`config.mk`:
```
export PLATFORM = asap7
export DESIGN_NAME = sr_ff_bank
export DESIGN_NICKNAME = d
export VERILOG_FILES = /design/src/rtl/sr_ff_bank.sv
export SDC_FILE = /design/constraint.sdc
export NUM_CORES = 1
export LEC_CHECK = 0
export BUFFER_PORTS_ARGS = -buffer_cell BUFx2_ASAP7_75t_R
export CAP_MARGIN = 15
export CORE_ASPECT_RATIO = 0.5
export CORE_UTILIZATION = 50
export CORNER = WC
export CTS_CLUSTER_SIZE = 8
export DETAILED_ROUTE_END_ITERATION = 7
export PLACE_DENSITY = 0.79
export SYNTH_ARGS = -nofsm -noshare
export SYNTH_HDL_FRONTEND = slang
export SYNTH_SLANG_ARGS = --single-unit
```
`constraint.sdc`:
```
# times in ps, capacitances in fF
create_clock -name clk -period 590 [get_ports clk]
set_input_delay 118 -clock clk [delete_from_list [all_inputs] [get_ports clk]]
set_output_delay 118 -clock clk [all_outputs]
set_load 2 [all_outputs]
```
`src/rtl/sr_ff_bank.sv`:
```
// sr_ff_bank: bank of clocked SR flags with configurable s=r=1 resolution and conflict tracking (counter under SR_FF_BANK_CONFLICT_CNT_EN)
module sr_ff_bank #(
    parameter int                 WIDTH   = 8,
    parameter int                 MODE    = 0,
    parameter int                 CNT_W   = 4,
    parameter logic [WIDTH-1:0]   RST_VAL = {WIDTH{1'b0}}
) (
    input  logic             clk,
    input  logic             rst,
    input  logic             en,
    input  logic [WIDTH-1:0] s,
    input  logic [WIDTH-1:0] r,
    input  logic             clr_conflict,
    output logic [WIDTH-1:0] q,
    output logic [WIDTH-1:0] qn,
    output logic [WIDTH-1:0] conflict,
    output logic [CNT_W-1:0] conflict_cnt
);
    if (MODE < 0 || MODE > 3) begin : g_bad_mode
        $error("sr_ff_bank: MODE %0d is not one of 0..3", MODE);
    end

    logic [WIDTH-1:0] both;
    logic [WIDTH-1:0] res;
    logic [WIDTH-1:0] q_nxt;
    logic             any;

    // next q: plain set/reset/hold, with s=r=1 channels resolved by MODE
    always_comb begin
        both  = s & r;
        res   = MODE == 0 ? '0 : MODE == 1 ? '1 : MODE == 2 ? q : ~q;
        q_nxt = (s & ~r) | (q & ~(s | r)) | (both & res);
        any   = en & |both;
    end

    // q and its complement held in separate registers so qn never lags q
    always_ff @(posedge clk) begin
        if (rst) begin
            q  <= RST_VAL;
            qn <= ~RST_VAL;
        end else if (en) begin
            q  <= q_nxt;
            qn <= ~q_nxt;
        end
    end

    // sticky conflict flags; a fresh conflict beats a same-cycle clear
    always_ff @(posedge clk) begin
        if (rst)
            conflict <= '0;
        else if (en)
            conflict <= (clr_conflict ? '0 : conflict) | both;
    end

`ifdef SR_FF_BANK_CONFLICT_CNT_EN
    // saturating count of cycles with at least one conflicting channel
    always_ff @(posedge clk) begin
        if (rst)
            conflict_cnt <= '0;
        else if (en)
            conflict_cnt <= clr_conflict ? (any ? CNT_W'(1) : '0)
                          : (any && conflict_cnt != {CNT_W{1'b1}}) ? conflict_cnt + CNT_W'(1)
                          : conflict_cnt;
    end
`else
    assign conflict_cnt = '0;
`endif
endmodule

```
# [Yosys cells after proc, flatten, opt, wreduce, memory -nomap -nowiden]
# Index checks and enable logic that the tools add are counted.
[word_totals] regBits=24 input_bits=20 output_inout_bits=28 elab_cells=13
[classes] n_mux=1 n_bitwise=9
[op_table] operator="bitwise AND 8 bit" count=3
[op_table] operator="inverter 8 bit" count=3
[op_table] operator="bitwise OR 8 bit" count=3
[op_table] operator="two-way mux 8 bit" count=1

# [Logic depth before layout (Yosys ltp)]
# Gate-level depths: netlist of the first run.
[depth] ltp_word=5 depth_mapped=5 ltp_nobuf=3

# [Worst setup path before layout of the first run]
# Ideal clock, no wire load.
[synth_timing] kind="input to register" start="input en" end="register qn[4]" setup_ps=30.0 arrival_time_ps=245.2 t_required_ps=560.0 slack_ps=314.8 path_stages=4 path_buffers=2 path_cell_list="BUFx12f > BUFx12f > OA211x2 > OAI21x1"
[synth_lines] element="start, declared" line="10" source="input logic en,"
[synth_lines] element="end signal, assigned" line="40" source="qn <= ~RST_VAL;"
[synth_lines] element="end signal, assigned" line="43" source="qn <= ~q_nxt;"
[synth_lines] element="end, declared" line="15" source="output logic [WIDTH-1:0] qn,"

# [Final worst setup path of the first run]
[layout_timing] start="register q[6]" end="output q[6]"
[layout_lines] element="start, declared" line="14" source="output logic [WIDTH-1:0] q,"
[layout_lines] element="start signal, assigned" line="42" source="q <= q_nxt;"
# No word-level cell between the ends.

==> impl_table.tex, run 1 <==
\begin{tabular}{lr}
\hline
Metric & Value \\
\hline
\multicolumn{2}{l}{\textbf{Synth}} \\
Main combinational cell family by area after synthesis & compound AO/OA/AOI/OAI gates \\
Ys flop type & DFFHQNx1\_ASAP7\_75t\_R \\
Unique cell type count in the Yosys netlist & 13 \\
Top-count cell post-synth & INVx1\_ASAP7\_75t\_R \\
Top area cells in the synthesized netlist & DFFHQNx1\_ASAP7\_75t\_R (43\%), INVx1\_ASAP7\_75t\_R (11\%), AND2x2\_ASAP7\_75t\_R (8.6\%), AO221x1\_ASAP7\_75t\_R (7.1\%), AO32x1\_ASAP7\_75t\_R (5.7\%) \\
Number of warnings printed during yosys synthesis & 1 \\
Flops \& latches, synth & 24 \\
Mean instance size in the synthesized netlist & 0.123 sq um \\
Parity-gate share of the synthesized area counting xor and xnor cells & 0 \\
Top cell types by occurrence after synthesis & INVx1\_ASAP7\_75t\_R (42), DFFHQNx1\_ASAP7\_75t\_R (24), AND2x2\_ASAP7\_75t\_R (16) \\
Netlist area before placement & 16.3 sq um \\
Async set-or-reset flop fraction in the synthesized netlist & 0 \\
Library cell with the largest summed area after synthesis & DFFHQNx1\_ASAP7\_75t\_R \\
Arithmetic-cell share of the synthesized area counting full adders, half adders and majority gates & 0 \\
Post-synthesis instance total & 133 \\
Compound-cell area share of the yosys netlist & 0.243 \\
Sequential element share of the synthesized area & 0.428 \\
Top cell type's share of synthesized area & 0.428 \\
Post-synthesis share of cell area spent on and, or, nand and nor gates & 0.137 \\
\multicolumn{2}{l}{\textbf{CTS}} \\
Clock buffer depth & 2 \\
Clock edge transition at the registers on the reported setup and hold paths & 60 ps \\
Number of sinks handled by clock tree synthesis & 24 \\
Number of H-tree levels & 1 \\
Hold\_buf cts & 0 \\
Cts bufs inserted & 3 \\
Count of cells resized by post-cts repair & 0 \\
Skew-Pair Late Insertion Delay & 71 ps \\
\# Post-CTS Setup Buffers & 0 \\
CTS tree & done \\
Clock root buffer & BUFx2\_ASAP7\_75t\_R \\
\multicolumn{2}{l}{\textbf{Placement}} \\
Count of buffers from port buffering & 43 \\
Final estimated routing congestion in global placement & 0.517 \\
Post-detailed-placement cell area & 19.2 sq um \\
Setup WS pre-CTS & 192 ps \\
Cells after DPL & 198 \\
HPWL Detailed & 237 microns \\
\multicolumn{2}{l}{\textbf{Finish}} \\
Final Util & 0.638 \\
Layout Cell Area excl Fill & 19.4 sq um \\
Final Instance Count excl. Fillers & 201 \\
Share of layout cells above drive strength 1 & 0.410 \\
Layout Area Growth over Synthesis & 18.6\% \\
Nets@finish & 195 \\
Number of diodes added for antenna fixing & 0 \\
\multicolumn{2}{l}{\textbf{Power}} \\
Maximum vdd drop & 0.00102 V \\
Power Dens Cells & 3570 nW/um\^{}2 \\
Leakage power & 229 nW \\
\multicolumn{2}{l}{\textbf{Floorplan}} \\
Die ar. & 60.9 sq um \\
Overall die width & 10.1 microns \\
Standard-cell row count & 14 \\
Y dimension of the die & 6.04 microns \\
Number of ports placed on the die boundary & 48 \\
Area of the core & 30.4 sq um \\
Initial Util & 0.537 \\
\multicolumn{2}{l}{\textbf{Setup path}} \\
Delay of the slowest cell on the worst path & 94 ps \\
Arr. time, crit path & 225 ps \\
Slowest stage cell on the critical path & DFFHQNx1\_ASAP7\_75t\_R \\
Critical path class & reg2out \\
Crit path max fanout & 2 \\
Cells along the critical path & INVx1 -> BUFx2 \\
Startpoint class of the critical path & flop \\
Nature of the critical path endpoint & output port \\
Required time of the critical path & 472 ps \\
\multicolumn{2}{l}{\textbf{Timing}} \\
F\_max & 2910 MHz \\
PnR worst setup slack & 247 ps \\
Setup clock skew after layout & 0.732 ps \\
Final critical path time including I/O delays and setup & 343 ps \\
Number of failing setup endpoints in the final timing report & 0 \\
Number of pins exceeding their max-slew limit in the final report & 0 \\
Worst slew slack as a fraction of its limit & 0.261 \\
Final cycle utilization of the critical path & 0.582 \\
Final hold viol count & 0 \\
Setup repair after global routing missed its margin & false \\
Setup\_tns & 0 ps \\
Actual transition at the worst max-transition pin & 236 ps \\
\multicolumn{2}{l}{\textbf{Drt}} \\
Via/cell ratio & 6.07 \\
Post-route DRC violation count & 0 \\
Sum of routed wire segments on M2 & 112 microns \\
M4 Wirelength & 32 microns \\
Wire length on M3 & 134 microns \\
Wire per inst & 1.53 microns \\
Total wirelength of the detailed-routed design & 307 microns \\
Via count & 1221 \\
Detailed-routing iteration count for the pre-antenna-repair pass & 4 \\
Drt initial violations & 50 \\
Highest routed layer & M5 \\
Detail Route Antenna Nets & 0 \\
\multicolumn{2}{l}{\textbf{Global routing}} \\
Wire length of the first global-routing pass & 504 microns \\
Largest net degree at the start of global routing & 35 \\
Sum of overflow across all layers after global routing & 0 \\
Tot GR Track Use & 0.0664 \\
Vias in the first global route & 1261 \\
\multicolumn{2}{l}{\textbf{Flow run}} \\
Maxcap violations & 0 \\
\multicolumn{2}{l}{\textbf{Outcome}} \\
Result of the run & completed \\
\multicolumn{2}{l}{\textbf{Min path}} \\
Min-Delay Path Class & in2reg \\
\hline
\end{tabular}
## flip-flops by register name, indices dropped and copies added (netlist names)
signal    count
q             8
qn            8
conflict      8
## where the power goes
group / internal, W / leakage (nW) / switching [W]
clock network: 0.00000414 / 2.83 / 0.0000106
registers: 0.0000399 / 69.7 / 0.000000836
logic: 0.00000627 / 157 / 0.00000720
## cell usage in the layout, fill, tap and decap left out
cell type and instances:
TIELOx1_ASAP7_75t_R 4, AO32x1_ASAP7_75t_R 8, AO221x1_ASAP7_75t_R 8, OA211x2_ASAP7_75t_R 8, DFFHQNx1_ASAP7_75t_R 24, INVx1_ASAP7_75t_R 42
NAND2x2_ASAP7_75t_R 1, AND2x2_ASAP7_75t_R 16, OAI21x1_ASAP7_75t_R 8, BUFx2_ASAP7_75t_R 46, NAND2x1_ASAP7_75t_R 8
## stage by stage
| step | hold slack [ps] | total power [W] |
|---|---|---|
| floorplan | 97.8 | 0.0000523 |
| global placement | 101 | 0.0000559 |
| detailed placement | 101 | 0.0000561 |
| CTS | 85.3 | 0.0000694 |
| global route | 84.6 | 0.0000712 |
| finish | 85.2 | 0.0000692 |
## per-layer routing
| metal | track usage | up-vias |
|---|---|---|
| M3 | 0.129 | 86 |
| M1 | - | 495 |
| M6 | 0 | 0 |
| M5 | 0.0374 | 0 |
| M2 | 0.129 | 609 |
| M7 | 0 | - |
| M4 | 0.0317 | 31 |
## worst paths after layout
path               from  endpoint  slack, ps  depth (start not counted)
hold reg to reg   qn[2]     qn[2]         99                          2
setup / recovery   q[6]      q[6]        247                          2
hold / removal     r[6]      q[6]         85                          3
setup reg to reg   q[6]     qn[6]        387                          3
## critical path, delay by kind of cell, from the launching register on
family   cells  cell delay, ps
flops        1              94
buf+inv      2              59
## cell families after synthesis
family / count (synthesis)
buf+inv: 51
flops: 24
simple gates: 25
compound gates: 32
other cells: 1
## area by class of cell
type                            instances  area, sq um
Clock buffer                            3        0.219
Fill cell                             175         11.0
Inverter                               42         1.84
Multi-Input combinational cell         57         6.21
Sequential cell                        24         7.00
Tap cell                               28        0.816
Tie cell                                4        0.175
Timing Repair Buffer                   43         3.13
Note: power is estimated with default switching activity, not from simulation.
==> run 2: changes to the inputs <==
--- a/config.mk
+++ b/config.mk
@@ -8,11 +8,11 @@
 export BUFFER_PORTS_ARGS = -buffer_cell BUFx2_ASAP7_75t_R
 export CAP_MARGIN = 15
 export CORE_ASPECT_RATIO = 0.5
-export CORE_UTILIZATION = 50
+export CORE_UTILIZATION = 45
 export CORNER = WC
 export CTS_CLUSTER_SIZE = 8
 export DETAILED_ROUTE_END_ITERATION = 7
-export PLACE_DENSITY = 0.79
+export PLACE_DENSITY = 0.75
 export SYNTH_ARGS = -nofsm -noshare
 export SYNTH_HDL_FRONTEND = slang
 export SYNTH_SLANG_ARGS = --single-unit
==> constraint.sdc (replaced) <==
# times in ps, capacitances in fF
create_clock -name clk -period 290 [get_ports clk]
set_input_delay 58 -clock clk [delete_from_list [all_inputs] [get_ports clk]]
set_output_delay 58 -clock clk [all_outputs]
set_load 2 [all_outputs]
==> impl_table.tex, run 2 (synthesis results as in run 1) <==
\begin{tabular}{lr}
\hline
Metric & Value \\
\hline
\multicolumn{2}{l}{\textbf{Outcome}} \\
Result of the run & completed (unchanged) \\
\multicolumn{2}{l}{\textbf{Drt}} \\
Drt initial violations & 23 (was 50) \\
Via count & 1300 (was 1221) \\
Total wirelength of the detailed-routed design & 310 microns (was 307 microns) \\
Via/cell ratio & 5.94 (was 6.07) \\
Detailed-routing iteration count for the pre-antenna-repair pass & 3 (was 4) \\
Wire per inst & 1.42 microns (was 1.53 microns) \\
Detail Route Antenna Nets & 0 (unchanged) \\
Post-route DRC violation count & 0 (unchanged) \\
\multicolumn{2}{l}{\textbf{CTS}} \\
CTS tree & done (unchanged) \\
Clock buffer depth & 2 (unchanged) \\
Skew-Pair Late Insertion Delay & 72 ps (was 71 ps) \\
Clock root buffer & BUFx2\_ASAP7\_75t\_R (unchanged) \\
Number of H-tree levels & 1 (unchanged) \\
Hold\_buf cts & 0 (unchanged) \\
Number of sinks handled by clock tree synthesis & 24 (unchanged) \\
Clock edge transition at the registers on the reported setup and hold paths & 61 ps (was 60 ps) \\
Cts bufs inserted & 3 (unchanged) \\
\multicolumn{2}{l}{\textbf{Floorplan}} \\
Die ar. & 65.9 sq um (was 60.9 sq um) \\
Number of ports placed on the die boundary & 48 (unchanged) \\
Area of the core & 34.3 sq um (was 30.4 sq um) \\
Initial Util & 0.476 (was 0.537) \\
Overall die width & 10.5 microns (was 10.1 microns) \\
Standard-cell row count & 15 (was 14) \\
Y dimension of the die & 6.26 microns (was 6.04 microns) \\
\multicolumn{2}{l}{\textbf{Setup path}} \\
Required time of the critical path & 232 ps (was 472 ps) \\
Cells along the critical path & INVx1 -> BUFx3 (was INVx1 -> BUFx2) \\
Crit path max fanout & 2 (unchanged) \\
Critical path class & reg2out (unchanged) \\
Nature of the critical path endpoint & output port (unchanged) \\
Startpoint class of the critical path & flop (unchanged) \\
Arr. time, crit path & 224 ps (was 225 ps) \\
Slowest stage cell on the critical path & DFFHQNx1\_ASAP7\_75t\_R (unchanged) \\
Delay of the slowest cell on the worst path & 94 ps (about the same) \\
Start point of the critical path & q[2] (was q[6]) \\
Buffer and inverter count on the worst path & 2 (unchanged) \\
Worst flop-to-flop path startpoint & q[3] (was q[6]) \\
Register-to-Register Setup Slack & 59 ps (was 387 ps) \\
Largest delay share family, worst path & flip-flops (unchanged) \\
\multicolumn{2}{l}{\textbf{Power}} \\
Power Dens Cells & 7190 nW/um\^{}2 (was 3570 nW/um\^{}2) \\
Switching Power & 0.0000397 W (was 0.0000186 W) \\
Power share of the combinational group & 0.207 (was 0.197) \\
Share of total power in sequential cells & 0.554 (was 0.590) \\
Power consumption & 0.000150 W (was 0.0000692 W) \\
Clk network pwr share & 0.239 (was 0.213) \\
Maximum vdd drop & 0.00209 V (was 0.00102 V) \\
Fraction of power spent switching nets & 0.265 (was 0.269) \\
Leakage power & 259 nW (was 229 nW) \\
Cell-internal power & 0.000110 W (was 0.0000503 W) \\
\multicolumn{2}{l}{\textbf{Global routing}} \\
Tot GR Track Use & 0.0613 (was 0.0664) \\
Vias in the first global route & 1218 (was 1261) \\
Wire length of the first global-routing pass & 504 microns (unchanged) \\
Sum of overflow across all layers after global routing & 0 (unchanged) \\
Largest net degree at the start of global routing & 17 (was 35) \\
\multicolumn{2}{l}{\textbf{Placement}} \\
Final estimated routing congestion in global placement & 0.529 (was 0.517) \\
Count of buffers from port buffering & 43 (unchanged) \\
HPWL Detailed & 235 microns (was 237 microns) \\
Post-detailed-placement cell area & 19.7 sq um (was 19.2 sq um) \\
\multicolumn{2}{l}{\textbf{Finish}} \\
Number of diodes added for antenna fixing & 0 (unchanged) \\
Share of layout cells above drive strength 1 & 0.460 (was 0.410) \\
Nets@finish & 210 (was 195) \\
Layout Area Growth over Synthesis & 27.5\% (was 18.6\%) \\
Fillers & 200 (was 175) \\
Largest registers in the final layout & conflict x8, q x8, qn x8 (unchanged) \\
Layout Cell Area excl Fill & 20.8 sq um (was 19.4 sq um) \\
Highest-count cells in the layout ignoring fill and taps & BUFx2\_ASAP7\_75t\_R (53), INVx1\_ASAP7\_75t\_R (42), DFFHQNx1\_ASAP7\_75t\_R (24) (was BUFx2\_ASAP7\_75t\_R (46), INVx1\_ASAP7\_75t\_R (42), DFFHQNx1\_ASAP7\_75t\_R (24)) \\
Commonest non-fill, non-tap cell in the layout & BUFx2\_ASAP7\_75t\_R (unchanged) \\
\multicolumn{2}{l}{\textbf{Timing}} \\
Final critical path time including I/O delays and setup & 282 ps \\
Setup clock skew after layout & 5.43 ps (was 0.732 ps) \\
Setup repair after global routing missed its margin & true (was false) \\
Worst slew slack as a fraction of its limit & 0.739 (was 0.261) \\
Number of pins exceeding their max-slew limit in the final report & 0 (unchanged) \\
Actual transition at the worst max-transition pin & 83.6 ps (was 236 ps) \\
Final cycle utilization of the critical path & 0.972 \\
Final hold viol count & 0 (unchanged) \\
F\_max & 3550 MHz \\
Number of failing setup endpoints in the final timing report & 0 (unchanged) \\
\multicolumn{2}{l}{\textbf{Flow run}} \\
Maxcap violations & 0 (unchanged) \\
\multicolumn{2}{l}{\textbf{Min path}} \\
Hold path start & r[2] (was r[6]) \\
Min-Delay Path Class & in2reg (unchanged) \\
\hline
\end{tabular}
==> run 2: tightest hold or removal path, delay by kind of cell <==
| family | cells | cell delay (ps) |
|---|---|---|
| AO/OA/AOI/OAI | 1 | 37 |
| buffers and inverters | 2 | 33 |
==> run 2: repair_timing <==
action                                  in CTS  in global routing
endpoints found under the setup margin       0                  8
resized for setup                            0                  7
setup buffers                                0                 10
==> run 2: worst paths after layout <==
kind / endpoint / cells past startpoint
setup / recovery: q[2] / 2
hold / removal: q[2] / 3
setup reg to reg: qn[3] / 4
hold reg to reg: qn[3] / 2
==> run 2: routing by layer <==
metal  part of all wire  GRT usage  wire (microns)  vias up
M1                    -          -               -      526
M2                 0.36      0.119             113      653
M3                 0.44      0.119             137       88
M4                 0.11     0.0314              33       33
M5                0.084     0.0316              26        0
M6                    0          0               0        0
M7                    0          0               0        -
==> run 2: final cells by class <==
class | count | area, sq um | area share
sequential | 24 | 7.00 | 0.336
multi-input combinational | 57 | 6.21 | 0.298
timing repair buffer | 58 | 4.40 | 0.211
inverter | 42 | 1.84 | 0.0882
tap | 30 | 0.875 | 0.0420
clock buffer | 4 | 0.335 | 0.0161
tie | 4 | 0.175 | 0.00840
==> run 2: metrics by stage <==
stage	util	instances	TNS, ps	hold slack, ps	setup slack (ps)
after floorplan	-	136	0	72.8	74.8
after global placement	0.573	205	0	99.7	29.8
after detailed placement	0.573	205	0	99.5	26.8
after CTS	0.583	209	0	21.7	4.86
after global routing	0.607	219	-6.88	19.1	-4.56
final	0.607	219	0	24.0	8.22
==> run 2: power by group through the flow <==
stage,sequential [W],clock (W),combinational [W]
3_3_place_gp,0.0000861,0,0.0000284
4_1_cts,0.0000830,0.0000368,0.0000287
3_5_place_dp,0.0000861,0,0.0000286
5_1_grt,0.0000832,0.0000385,0.0000328
2_1_floorplan,0.0000859,0,0.0000203
6_report,0.0000830,0.0000359,0.0000310
==> run 3: changes to the inputs <==
==> constraint.sdc (replaced) <==
# times in ps, capacitances in fF
create_clock -name clk -period 290 [get_ports clk]
set_input_delay 14.5 -clock clk [delete_from_list [all_inputs] [get_ports clk]]
set_output_delay 14.5 -clock clk [all_outputs]
set_load 2 [all_outputs]
==> impl_table.tex, run 3 (synthesis results as in run 1) <==
\begin{tabular}{lr}
\hline
Metric & Value \\
\hline
\multicolumn{2}{l}{\textbf{Floorplan}} \\
Overall die width & 10.5 microns (unchanged) \\
Die ar. & 65.9 sq um (unchanged) \\
Standard-cell row count & 15 (unchanged) \\
Initial Util & 0.476 (unchanged) \\
Area of the core & 34.3 sq um (unchanged) \\
Y dimension of the die & 6.26 microns (unchanged) \\
Number of ports placed on the die boundary & 48 (unchanged) \\
\multicolumn{2}{l}{\textbf{Placement}} \\
Final estimated routing congestion in global placement & 0.527 (was 0.529) \\
Count of buffers from port buffering & 43 (unchanged) \\
Cells after DPL & 204 (was 205) \\
HPWL Detailed & 236 microns (was 235 microns) \\
Setup WS pre-CTS & 58.8 ps (was 26.8 ps) \\
\multicolumn{2}{l}{\textbf{Setup path}} \\
Required time of the critical path & 276 ps (was 232 ps) \\
Nature of the critical path endpoint & output port (unchanged) \\
Critical path class & reg2out (unchanged) \\
Crit path max fanout & 2 (unchanged) \\
Startpoint class of the critical path & flop (unchanged) \\
Arr. time, crit path & 230 ps (was 224 ps) \\
\multicolumn{2}{l}{\textbf{Power}} \\
Maximum vdd drop & 0.00264 V (was 0.00209 V) \\
Power Dens Cells & 6800 nW/um\^{}2 (was 7190 nW/um\^{}2) \\
Leakage power & 266 nW (was 259 nW) \\
\multicolumn{2}{l}{\textbf{Finish}} \\
Final Instance Count excl. Fillers & 238 (was 219) \\
Nets@finish & 229 (was 210) \\
Commonest non-fill, non-tap cell in the layout & BUFx2\_ASAP7\_75t\_R (unchanged) \\
Layout Area Growth over Synthesis & 35.1\% (was 27.5\%) \\
Fillers & 203 (was 200) \\
Highest-count cells in the layout ignoring fill and taps & BUFx2\_ASAP7\_75t\_R (79), INVx1\_ASAP7\_75t\_R (42), DFFHQNx1\_ASAP7\_75t\_R (24) (was BUFx2\_ASAP7\_75t\_R (53), INVx1\_ASAP7\_75t\_R (42), DFFHQNx1\_ASAP7\_75t\_R (24)) \\
Share of layout cells above drive strength 1 & 0.510 (was 0.460) \\
Largest registers in the final layout & conflict x8, q x8, qn x8 (unchanged) \\
Number of diodes added for antenna fixing & 0 (unchanged) \\
\multicolumn{2}{l}{\textbf{Outcome}} \\
Result of the run & completed (unchanged) \\
\multicolumn{2}{l}{\textbf{Global routing}} \\
Tot GR Track Use & 0.0653 (was 0.0613) \\
Vias in the first global route & 1341 (was 1218) \\
Sum of overflow across all layers after global routing & 0 (unchanged) \\
Wire length of the first global-routing pass & 539 microns (was 504 microns) \\
Largest net degree at the start of global routing & 17 (unchanged) \\
\multicolumn{2}{l}{\textbf{Drt}} \\
Via count & 1345 (was 1300) \\
Post-route DRC violation count & 0 (unchanged) \\
Total wirelength of the detailed-routed design & 326 microns (was 310 microns) \\
Wire per inst & 1.37 microns (was 1.42 microns) \\
Detailed-routing iteration count for the pre-antenna-repair pass & 3 (unchanged) \\
Drt initial violations & 38 (was 23) \\
Detail Route Antenna Nets & 0 (unchanged) \\
Via/cell ratio & 5.65 (was 5.94) \\
\multicolumn{2}{l}{\textbf{CTS}} \\
Clock edge transition at the registers on the reported setup and hold paths & 66 ps (was 61 ps) \\
\# Post-CTS Setup Buffers & 0 (unchanged) \\
Clock root buffer & BUFx2\_ASAP7\_75t\_R (unchanged) \\
Number of sinks handled by clock tree synthesis & 24 (unchanged) \\
Number of H-tree levels & 1 (unchanged) \\
Cts bufs inserted & 3 (unchanged) \\
CTS tree & done (unchanged) \\
Clock buffer depth & 2 (unchanged) \\
Skew-Pair Late Insertion Delay & 74 ps (was 72 ps) \\
\multicolumn{2}{l}{\textbf{Timing}} \\
Setup\_tns & 0 ps (unchanged) \\
Final critical path time including I/O delays and setup & 244 ps (was 282 ps) \\
Setup repair after global routing missed its margin & false (was true) \\
Worst slew slack as a fraction of its limit & 0.723 (was 0.739) \\
Setup clock skew after layout & 8.28 ps (was 5.43 ps) \\
Number of pins exceeding their max-slew limit in the final report & 0 (unchanged) \\
Minimum hold slack & 4.22 ps (was 24.0 ps) \\
Final hold viol count & 0 (unchanged) \\
PnR worst setup slack & 46.0 ps (was 8.22 ps) \\
Final cycle utilization of the critical path & 0.841 (was 0.972) \\
Number of failing setup endpoints in the final timing report & 0 (unchanged) \\
F\_max & 4100 MHz (was 3550 MHz) \\
Actual transition at the worst max-transition pin & 88.6 ps (was 83.6 ps) \\
\multicolumn{2}{l}{\textbf{Min path}} \\
Min-Delay Path Class & in2reg (unchanged) \\
\multicolumn{2}{l}{\textbf{Flow run}} \\
Maxcap violations & 0 (unchanged) \\
\hline
\end{tabular}
## run 3: cell count changes in the layout (fill, tap and decap cells not counted), sizes merged
cell  delta
BUF     +18
INV      +1
## run 3: routing by layer
layer,GRT usage,wire [microns],part of all wire
M7,0,0,0
M6,0,0,0
M5,0.0288,25,0.077
M4,0.0308,37,0.11
M3,0.129,143,0.44
M2,0.131,119,0.37
## run 3: path summary, 6_finish.rpt
kind          from  endpoint  slack, ps  depth (start not counted)
min reg2reg  qn[2]     qn[2]         98                          2
min           s[7]     qn[7]          4                          4
max reg2reg   q[3]     qn[3]         81                          3
max           q[3]      q[3]         46                          2
## run 3: critical path, cell delays in order, from the launching register on
cell and delay [ps]:
DFFHQNx1_ASAP7_75t_R 95, INVx1_ASAP7_75t_R 24, BUFx2_ASAP7_75t_R 36
## run 3: where the power goes
part	internal (W)	leakage (nW)	switching (W)
logic	0.0000174	193	0.0000163
clock network	0.00000964	3.89	0.0000236
registers	0.0000813	69.7	0.00000159
## run 3: final cells by class
cell class | instances | area (sq um) | area share
clock inverters | 1 | 0.0729 | 0.00330
flip-flops and latches | 24 | 7.00 | 0.317
clock buffers | 3 | 0.219 | 0.00991
tie cells | 4 | 0.175 | 0.00793
repair buffers | 77 | 5.69 | 0.258
multi-input cells | 57 | 6.21 | 0.281
inverters | 42 | 1.84 | 0.0832
well taps | 30 | 0.875 | 0.0396
## run 3: stage by stage
stage | area [sq um] | total power, W | utilization
floorplan | 16.5 | 0.000106 | -
global placement | 19.6 | 0.000114 | 0.571
detailed placement | 19.6 | 0.000115 | 0.571
CTS | 21.9 | 0.000150 | 0.637
global route | 22.1 | 0.000155 | 0.643
finish | 22.1 | 0.000150 | 0.643
## run 3: what timing repair did
action                    in CTS  in global routing
resized for setup              0                  0
hold buffers                  27                  3
hold endpoints to repair      24                  3
